$ cat config.mk
export PLATFORM = ihp-sg13g2
export DESIGN_NAME = uart_tx_fifo_flat
export DESIGN_NICKNAME = d
export VERILOG_FILES = /design/src/rtl/uart_tx_fifo_if.sv /design/src/rtl/uart_tx_fifo.sv /design/src/flat_wrapper.sv
export SDC_FILE = /design/constraint.sdc
export NUM_CORES = 1
export LEC_CHECK = 0
export BUFFER_PORTS_ARGS = -buffer_cell sg13g2_buf_2
export CELL_PAD_IN_SITES_DETAIL_PLACEMENT = 1
export CELL_PAD_IN_SITES_GLOBAL_PLACEMENT = 1
export CORE_ASPECT_RATIO = 0.5
export CORE_MARGIN = 22
export CORE_UTILIZATION = 55
export CTS_CLUSTER_DIAMETER = 30
export DETAILED_ROUTE_END_ITERATION = 12
export GPL_TIMING_DRIVEN = 0
export PLACE_DENSITY = 0.9
export SETUP_SLACK_MARGIN = 0.5
export SYNTH_ARGS = -nofsm -noshare
export SYNTH_HDL_FRONTEND = slang
export SYNTH_SLANG_ARGS = --single-unit
$ cat constraint.sdc
create_clock -name CLK -period 2.1 [get_ports CLK]
set_clock_uncertainty 0.05 [all_clocks]
set_input_delay 0.21 -clock CLK [delete_from_list [all_inputs] [get_ports CLK]]
set_output_delay 0.21 -clock CLK [all_outputs]
set_load 0.02 [all_outputs]
$ cat src/rtl/uart_tx_fifo_if.sv
// Producer and UART-side signals of the transmit FIFO.
// The master drives writes and the UART busy status; the slave is the FIFO.
interface uart_tx_fifo_if #(
    parameter int unsigned ADDR_W = 4
);
    logic              wr_en;
    logic [7:0]        wr_data;
    logic              full;
    logic              empty;
    logic [ADDR_W:0]   count;
    logic              overflow;
    logic              clr_overflow;
    logic              is_transmitting;
    logic              transmit;
    logic [7:0]        tx_byte;

    modport master (
        output wr_en, wr_data, clr_overflow, is_transmitting,
        input  full, empty, count, overflow, transmit, tx_byte
    );

    modport slave (
        input  wr_en, wr_data, clr_overflow, is_transmitting,
        output full, empty, count, overflow, transmit, tx_byte
    );
endinterface

$ cat src/rtl/uart_tx_fifo.sv
// Byte FIFO that feeds a UART transmitter: circular buffer plus a drain FSM
// that pops one byte per transmitter busy period and strobes transmit.
module uart_tx_fifo #(
    parameter int unsigned DEPTH  = 16,
    parameter int unsigned ADDR_W = 4
) (
    input logic           CLK,
    input logic           rst_n,
    uart_tx_fifo_if.slave bus
);
    typedef enum logic [1:0] {StIdle, StSent, StBusy} state_e;

    localparam logic [ADDR_W:0] FullCount = (ADDR_W + 1)'(DEPTH);

    logic [7:0]        mem_q [DEPTH];
    logic [ADDR_W-1:0] wr_ptr_q, wr_ptr_d;
    logic [ADDR_W-1:0] rd_ptr_q, rd_ptr_d;
    logic [ADDR_W:0]   count_q, count_d;
    logic              full_q, full_d;
    logic              empty_q, empty_d;
    logic              overflow_q, overflow_d;
    logic              transmit_q, transmit_d;
    logic [7:0]        tx_byte_q, tx_byte_d;
    state_e            state_q, state_d;
    logic              wr_accept;
    logic              pop;

    assign wr_accept = bus.wr_en & ~full_q;

    // Drain FSM: a pop only happens from idle, and the FSM must see the
    // transmitter go busy and then idle again before it may pop the next byte.
    always_comb begin
        state_d = state_q;
        pop     = 1'b0;
        unique case (state_q)
            StIdle: begin
                if (!empty_q && !bus.is_transmitting) begin
                    pop     = 1'b1;
                    state_d = StSent;
                end
            end
            StSent: begin
                if (bus.is_transmitting) begin
                    state_d = StBusy;
                end
            end
            StBusy: begin
                if (!bus.is_transmitting) begin
                    state_d = StIdle;
                end
            end
            default: state_d = StIdle;
        endcase
    end

    always_comb begin
        wr_ptr_d   = wr_ptr_q;
        rd_ptr_d   = rd_ptr_q;
        count_d    = count_q;
        overflow_d = overflow_q;
        transmit_d = pop;
        tx_byte_d  = tx_byte_q;

        if (wr_accept) begin
            wr_ptr_d = wr_ptr_q + 1'b1;
        end
        if (pop) begin
            rd_ptr_d  = rd_ptr_q + 1'b1;
            tx_byte_d = mem_q[rd_ptr_q];
        end

        unique case ({wr_accept, pop})
            2'b10:   count_d = count_q + 1'b1;
            2'b01:   count_d = count_q - 1'b1;
            default: count_d = count_q;
        endcase

        // A dropped write takes priority over a clear in the same cycle.
        if (bus.wr_en && full_q) begin
            overflow_d = 1'b1;
        end else if (bus.clr_overflow) begin
            overflow_d = 1'b0;
        end

        full_d  = (count_d == FullCount);
        empty_d = (count_d == '0);
    end

    always_ff @(posedge CLK or negedge rst_n) begin
        if (!rst_n) begin
            state_q    <= StIdle;
            wr_ptr_q   <= '0;
            rd_ptr_q   <= '0;
            count_q    <= '0;
            full_q     <= 1'b0;
            empty_q    <= 1'b1;
            overflow_q <= 1'b0;
            transmit_q <= 1'b0;
            tx_byte_q  <= 8'h00;
        end else begin
            state_q    <= state_d;
            wr_ptr_q   <= wr_ptr_d;
            rd_ptr_q   <= rd_ptr_d;
            count_q    <= count_d;
            full_q     <= full_d;
            empty_q    <= empty_d;
            overflow_q <= overflow_d;
            transmit_q <= transmit_d;
            tx_byte_q  <= tx_byte_d;
        end
    end

    // Storage needs no reset; occupancy is tracked by the pointers and count.
    always_ff @(posedge CLK) begin
        if (wr_accept) begin
            mem_q[wr_ptr_q] <= bus.wr_data;
        end
    end

    assign bus.full     = full_q;
    assign bus.empty    = empty_q;
    assign bus.count    = count_q;
    assign bus.overflow = overflow_q;
    assign bus.transmit = transmit_q;
    assign bus.tx_byte  = tx_byte_q;

    a_transmit_single_cycle: assert property (
        @(posedge CLK) disable iff (!rst_n) transmit_q |=> !transmit_q
    );
    a_full_empty_exclusive: assert property (
        @(posedge CLK) disable iff (!rst_n) !(full_q && empty_q)
    );
endmodule
$ cat src/flat_wrapper.sv
// flat-port wrapper written by rule: the top's interface ports become plain ports
module uart_tx_fifo_flat 
#(
    parameter int unsigned DEPTH  = 16,
    parameter int unsigned ADDR_W = 4
)
  (CLK, rst_n, bus_wr_en, bus_wr_data, bus_clr_overflow, bus_is_transmitting, bus_full, bus_empty, bus_count, bus_overflow, bus_transmit, bus_tx_byte);
  uart_tx_fifo_if #(.ADDR_W(ADDR_W)) bus_i ();
  input logic CLK;
  input logic rst_n;
  input wire logic [$bits(bus_i.wr_en)-1:0] bus_wr_en;
  input wire logic [$bits(bus_i.wr_data)-1:0] bus_wr_data;
  input wire logic [$bits(bus_i.clr_overflow)-1:0] bus_clr_overflow;
  input wire logic [$bits(bus_i.is_transmitting)-1:0] bus_is_transmitting;
  output wire logic [$bits(bus_i.full)-1:0] bus_full;
  output wire logic [$bits(bus_i.empty)-1:0] bus_empty;
  output wire logic [$bits(bus_i.count)-1:0] bus_count;
  output wire logic [$bits(bus_i.overflow)-1:0] bus_overflow;
  output wire logic [$bits(bus_i.transmit)-1:0] bus_transmit;
  output wire logic [$bits(bus_i.tx_byte)-1:0] bus_tx_byte;
  assign bus_i.wr_en = bus_wr_en;
  assign bus_i.wr_data = bus_wr_data;
  assign bus_i.clr_overflow = bus_clr_overflow;
  assign bus_i.is_transmitting = bus_is_transmitting;
  assign bus_full = bus_i.full;
  assign bus_empty = bus_i.empty;
  assign bus_count = bus_i.count;
  assign bus_overflow = bus_i.overflow;
  assign bus_transmit = bus_i.transmit;
  assign bus_tx_byte = bus_i.tx_byte;
  uart_tx_fifo #(.DEPTH(DEPTH), .ADDR_W(ADDR_W)) u_core (.CLK(CLK), .rst_n(rst_n), .bus(bus_i));
endmodule
==> flow_summary_export.csv, run 1 <==
group,metric,value,unit
cells_and_area,layout_common_cells,"155 x dfrbpq_1, 146 x mux2_1, 128 x tiehi",
grt,grt_start_max_net_pins,17,
status,status,"complete, but fails checks",
drt,wl_metal4,1053,um
hold_path,hp-class,"input pin to flop",
clock_network,insertion_delay,0.38,ns
pwr,leakagePower,0.4880,uW
timing,period_share,75.01,%
die,rows,28,
worst_setup_path,start_kind,"flop",
grt,grt_overflow,0,
worst_setup_path,rr_worst_depth,7,
pwr,power_density,812.4,nW/um2
worst_setup_path,worst-path-buf-inv,3,
grt,grt_pass1_wl,43220,um
logic_synthesis,synth.area.top_cells,"dfrbpq_1 58%, mux2_1 20%, mux4_1 8.1%",
drt,wl_metal3,12170,um
worst_setup_path,worstPathArrival,1.78,ns
cells_and_area,diodes,0,
place,dpl.hpwl,18150,um
timing,slew_headroom,86.36,%
logic_synthesis,yosys_warnings,1,
worst_setup_path,end_kind,"flop",
clock_network,cts.sink_count,155,
clock_network,cts_tree,"built",
clock_network,cts_made_buffers,49,
logic_synthesis,netlist.top_cell.by_area,"dfrbpq_1",
timing,hold_viol_final,0,
clock_network,cts-root-buf,"buf_8",
logic_synthesis,synth-main-ff-cell,"dfrbpq_1",
hold_path,hp-start,"bus_wr_data[2]",
timing,slew_violations,0,
die,dieArea,40220,um2
die,ios,30,
worst_setup_path,reg2reg_slack,0.52,ns
drt,drc,0,
logic_synthesis,yosysSeqAreaShare,57.85,%
worst_setup_path,rr_endpoint,"u_core.bus.tx_byte[0]",
cells_and_area,area_delta_synth_final,22.66,%
worst_setup_path,cpLargestDelayFamily,"buffers and inverters",
worst_setup_path,worstPathRequired,2.31,ns
timing,grt_setup_unrepaired,"true",
flow_run,maxCapViolCount,0,
worst_setup_path,crit_chain,"buf_8, buf_4, buf_2, mux4_1, a21oi_1, o21ai_1, mux2_1",
logic_synthesis,netlist_area,13130,um2
timing,tns,0,ns
die,chipHeight,153.2,um
die,core-area,23060,um2
die,initial_utilization,56.91,%
hold_path,holdPathStages,2,
grt,grtUsageTotal,9.670,%
logic_synthesis,ys_types,34,
clock_network,path_clk_slew,0.03,ns
hold_path,holdPathEnd,"u_core.mem_q[3][2]",
timing,finalSetupViolations,0,
worst_setup_path,criticalPathCategory,"flop to flop",
logic_synthesis,syn_inst,513,
cells_and_area,nets,759,
worst_setup_path,rr_startpoint,"u_core.rd_ptr_q[0]",
worst_setup_path,slowest_delay,0.33,ns
clock_network,htree_levels,5,
grt,grt_pass1_vias,5284,
worst_setup_path,critPathMaxFanout,8,
worst_setup_path,critPathSlowestCell,"mux4_1",
drt,ant_nets,0,
timing,tightestPinTransition,0.3420,ns
timing,finalCriticalPeriod,1.575,ns
drt,drt_wl_total,29070,um
drt,vias,4937,
grt,antenna_found_initial,0,
cells_and_area,layout-drive-gt1-share,16.82,%
cells_and_area,final_core_util,69.80,%
logic_synthesis,ys_seq_elements,155,
drt,drt-vias-per-instance,6.591,
drt,wl_metal2,15810,um
die,dieWidth,262.5,um
worst_setup_path,startpoint,"u_core.rd_ptr_q[0]",
cells_and_area,final_common_cell,"dfrbpq_1",
status,violations,"max-fanout violations",
clock_network,cts_buffer_depth,3,
drt,wl_per_cell,38.81,um
logic_synthesis,avgSynthCellArea,25.59,um2
pwr,ir_drop,8564,uV
timing,drv_fanout,1,
die,taps,0,
drt,drt_iter0_markers,369,
logic_synthesis,netlist.area_leader.share,57.85,%
place,place_congestion,0.5066,
place,port_buffers,21,
timing,fmax,0.6348,GHz
drt,drtPass1Iterations,6,
[cells by family after synthesis]
kind of cell	Yosys count	synth area share [%]
AO/OA/AOI/OAI	24	1.864
XOR/XNOR	13	1.438
buffers and inverters	64	4.631
flip-flops	155	57.85
multiplexers	174	28.31
other	1	0.05530
AND/OR/NAND/NOR	82	5.848
[synthesized netlist by cell type, types with 2 or more instances]
library cell    n
dfrbpq_1      155
mux2_1        146
mux4_1         28
buf_2          26
buf_1          21
nand2_1        13
nor2_1         13
nand3_1        11
xnor2_1        11
inv_1           9
nor3_1          9
a22oi_1         8
nand2b_1        8
o21ai_1         8
buf_8           6
a21oi_1         5
and2_1          4
nor2b_1         4
nor2_2          3
a21o_1          2
and4_1          2
buf_4           2
nand3b_1        2
nand4_1         2
nor3_2          2
nor4_1          2
or2_1           2
or3_1           2
xor2_1          2
[per-layer routing]
layer / track usage (%) / up-vias / share of wire (%)
Metal1: - / 2332 / -
Metal2: 24.45 / 2431 / 54
Metal3: 14.85 / 172 / 42
Metal4: 0.5012 / 2 / 3.6
Metal5: 0 / - / 0.10
[area by class of cell]
type	count	area [um2]
buffer	55	564.3
clock buffer	49	1504
clock inverter	5	27.22
fill	1186	6965
inverter	9	50.80
multi-input combinational	293	4917
sequential	155	7593
tie	128	929.0
timing repair buffer	55	513.5
[metrics by stage]
step / worst slack, ns / hold slack [ns] / instance area, um2 / total power, uW / instances
after global placement: 0.7387 / 0.2355 / 14240 / 9278 / 661
after CTS: 0.5049 / 0.06126 / 16060 / 13030 / 747
after floorplan: 0.9299 / 0.2347 / 14050 / 8604 / 640
final: 0.5247 / 0.07911 / 16100 / 13080 / 749
after global routing: 0.4639 / 0.06543 / 16100 / 13480 / 749
after detailed placement: 0.2196 / 0.2572 / 14440 / 9512 / 689
[repair_timing]
action | CTS | global route
hold buffers | 4 | 0
gates resized for setup | 10 | 8
setup buffers | 0 | 2
endpoints found under the hold margin | 3 | 0
pin swaps | 0 | 1
endpoints found under the setup margin | 8 | 57
[state kept, by name (all words and copies together), names as in the netlist]
| signal | flops |
|---|---|
| u_core.bus.full | 1 |
| u_core.wr_ptr_q | 4 |
| u_core.rd_ptr_q | 4 |
| u_core.state_q | 2 |
| u_core.bus.count | 5 |
| u_core.mem_q | 128 |
| u_core.bus.transmit | 1 |
| u_core.bus.empty | 1 |
| u_core.bus.tx_byte | 8 |
| u_core.bus.overflow | 1 |
[power by group]
part	switching, uW	internal (uW)	total, uW
Clock	1040	2270	3300
Combinational	1530	1920	3450
Sequential	521	5800	6330
Total	3090	9990	13100
[worst max-delay path by stage]
stage / end / slack (ns) / cells after the start
2_1_floorplan: u_core.mem_q[2][0] / 0.93 / 6
3_3_place_gp: u_core.mem_q[2][1] / 0.74 / 7
3_5_place_dp: u_core.bus.tx_byte[3] / 0.22 / 9
4_1_cts: u_core.bus.tx_byte[1] / 0.50 / 9
5_1_grt: u_core.bus.tx_byte[1] / 0.46 / 9
6_report: u_core.bus.tx_byte[0] / 0.52 / 7
Power figures use the tool's default switching activity.
==> run 2, diff against run 1 <==
--- a/config.mk
+++ b/config.mk
@@ -5,16 +5,17 @@
 export SDC_FILE = /design/constraint.sdc
 export NUM_CORES = 1
 export LEC_CHECK = 0
+export ABC_AREA = 1
 export BUFFER_PORTS_ARGS = -buffer_cell sg13g2_buf_2
 export CELL_PAD_IN_SITES_DETAIL_PLACEMENT = 1
 export CELL_PAD_IN_SITES_GLOBAL_PLACEMENT = 1
 export CORE_ASPECT_RATIO = 0.5
 export CORE_MARGIN = 22
-export CORE_UTILIZATION = 55
+export CORE_UTILIZATION = 44
 export CTS_CLUSTER_DIAMETER = 30
 export DETAILED_ROUTE_END_ITERATION = 12
 export GPL_TIMING_DRIVEN = 0
-export PLACE_DENSITY = 0.9
+export PLACE_DENSITY = 0.82
 export SETUP_SLACK_MARGIN = 0.5
 export SYNTH_ARGS = -nofsm -noshare
 export SYNTH_HDL_FRONTEND = slang
==> constraint.sdc (replaced) <==
create_clock -name CLK -period 1.4 [get_ports CLK]
set_clock_uncertainty 0.05 [all_clocks]
set_input_delay 0.14 -clock CLK [delete_from_list [all_inputs] [get_ports CLK]]
set_output_delay 0.14 -clock CLK [all_outputs]
set_load 0.02 [all_outputs]
==> flow_summary_export.csv, run 2 <==
group,metric,value,unit
die,initial_utilization,44.36,%
clock_network,cts_buffer_depth,3,
cells_and_area,nets,1171,
cells_and_area,final_common_cell,"o21ai_1",
logic_synthesis,avgSynthCellArea,16.78,um2
cells_and_area,largest_reg_flops,128,
pwr,power_density,1195,nW/um2
timing,finalCriticalPeriod,1.564,ns
pwr,ir_drop,21910,uV
place,place_congestion,0.4713,
place,dpl.hpwl,26490,um
cells_and_area,diodes,0,
grt,grt_pass1_vias,7729,
place,port_buffers,29,
timing,fmax,0.6393,GHz
logic_synthesis,netlist.area_leader.share,58.15,%
drt,drc,0,
grt,grt_start_max_net_pins,17,
timing,drv_fanout,1,
logic_synthesis,synth_comb_area_leader,"simple AND/OR/NAND/NOR gates",
timing,tns,-3.714,ns
die,dieWidth,287.6,um
logic_synthesis,netlist_area,13060,um2
drt,wl_per_cell,48.03,um
drt,drt_iter0_markers,1043,
die,core-area,29440,um2
logic_synthesis,yosysSeqAreaShare,58.15,%
cells_and_area,layout-drive-gt1-share,29.97,%
pwr,leakagePower,0.6530,uW
logic_synthesis,ys_types,28,
clock_network,cts_made_buffers,49,
logic_synthesis,synth-main-ff-cell,"dfrbpq_1",
timing,setup_ws,-0.1643,ns
place,dpl_cell_area,14950,um2
worst_setup_path,end_kind,"flop",
cells_and_area,fill_cells,1770,
drt,vias,8456,
logic_synthesis,synthSimpleGateAreaFrac,19.43,%
timing,grt_setup_unrepaired,"true",
timing,period_share,111.7,%
grt,grt_pass1_wl,68440,um
timing,tightestPinTransition,0.3918,ns
logic_synthesis,synth_xor_area_share,1.223,%
drt,ant_nets,0,
cells_and_area,area_delta_synth_final,51.34,%
drt,drt-vias-per-instance,7.283,
worst_setup_path,worstPathRequired,1.59,ns
die,dieArea,47690,um2
die,taps,0,
worst_setup_path,start_kind,"flop",
timing,finalSetupViolations,66,
timing,slew_violations,0,
drt,drt_wl_total,55760,um
worst_setup_path,critPathMaxFanout,7,
timing,hold_viol_final,0,
cells_and_area,final_core_util,67.14,%
grt,grtUsageTotal,13.11,%
logic_synthesis,yosysMostFrequentCell,"o21ai_1",
clock_network,path_clk_slew,0.03,ns
logic_synthesis,ys_seq_elements,155,
cells_and_area,top_register,"u_core.mem_q",
worst_setup_path,criticalPathCategory,"flop to flop",
die,rows,32,
logic_synthesis,syn_inst,778,
grt,antenna_found_initial,0,
status,status,"complete, but fails checks",
place,post-place-ws,-0.5067,ns
logic_synthesis,synth.area.top_cells,"dfrbpq_1 58%, o21ai_1 11%, nand2_1 8.6%",
cells_and_area,stdcell_area,19760,um2
logic_synthesis,ys_top_cells_by_count,"160 x o21ai_1, 155 x dfrbpq_1, 154 x nand2_1",
clock_network,cts.sink_count,155,
clock_network,htree_levels,5,
worst_setup_path,worstPathArrival,1.76,ns
logic_synthesis,synth_mux_area_share,0,%
timing,holdWs,0.06019,ns
clock_network,cts-root-buf,"buf_8",
hold_path,hp-class,"input pin to flop",
logic_synthesis,yosys_warnings,1,
cells_and_area,layout_common_cells,"160 x o21ai_1, 138 x dfrbpq_1, 128 x tiehi",
timing,slew_headroom,84.37,%
logic_synthesis,synth_compound_area_share,15.82,%
flow_run,maxCapViolCount,0,
clock_network,cts_tree,"built",
status,violations,"max-fanout violations, negative setup slack",
die,ios,30,
die,chipHeight,165.8,um
drt,drtPass1Iterations,5,
logic_synthesis,netlist.top_cell.by_area,"dfrbpq_1",
clock_network,insertion_delay,0.38,ns
grt,grt_overflow,0,
==> run 2: cell families after synthesis <==
family,count (synthesis)
compound gates,215
buf+inv,86
flops,155
other cells,1
simple gates,310
xor+xnor,11
==> run 2: repair_timing <==
action / CTS / global route
setup buffers: 84 / 34
resized for setup: 213 / 125
pin swaps: 37 / 29
hold buffers: 3 / 0
setup endpoints to repair: 154 / 163
endpoints found under the hold margin: 2 / 0
==> run 2: per-layer routing <==
| metal | vias up | wire, um | track usage (%) |
|---|---|---|---|
| Metal1 | 3388 | - | - |
| Metal2 | 4229 | 25790 | 32.42 |
| Metal3 | 809 | 22740 | 19.52 |
| Metal4 | 30 | 6940 | 1.652 |
| Metal5 | - | 298 | 0.2689 |
==> run 2: metrics by stage <==
| step | cells | power [uW] |
|---|---|---|
| floorplan | 905 | 12560 |
| global placement | 934 | 14100 |
| detailed placement | 986 | 14630 |
| CTS | 1127 | 21070 |
| global route | 1161 | 24110 |
| finish | 1161 | 23610 |
==> run 2: final cells by class <==
cell class	count	area [um2]	share of cell area, %
flip-flops and latches	155	7624	38.58
multi-input cells	536	5011	25.36
repair buffers	202	3511	17.77
clock buffers	49	1504	7.611
plain buffers	56	934.4	4.728
tie cells	128	929.0	4.701
inverters	30	221.4	1.120
clock inverters	5	27.22	0.1377
==> run 2: power by group <==
group          internal [uW]  switching (uW)  total (uW)
clock network           3410            1810        5210
logic                   3710            4840        8540
registers               8730            1130        9860
==> run 2: worst max-delay path, cell delays in order (launching register included) <==
cell and delay (ns):
dfrbpq_2 0.20, buf_8 0.08, buf_16 0.07, nor2_2 0.05, buf_2 0.09, buf_8 0.08
buf_16 0.08, buf_16 0.07, a221oi_1 0.28, o21ai_1 0.17, nand3_1 0.11, a22oi_1 0.10
==> run 2: path summary, 6_finish.rpt <==
path	startpoint	depth (start not counted)	slack (ns)	endpoint
max reg2reg	u_core.rd_ptr_q[0]	11	-0.16	u_core.bus.tx_byte[0]
min	bus_wr_data[4]	3	0.06	u_core.mem_q[7][4]
max	u_core.rd_ptr_q[0]	11	-0.16	u_core.bus.tx_byte[0]
min in group asynchronous	rst_n	3	0.25	u_core.bus.tx_byte[7]
max in group asynchronous	rst_n	3	0.87	u_core.wr_ptr_q[2]
min reg2reg	u_core.mem_q[1][5]	2	0.25	u_core.mem_q[1][5]
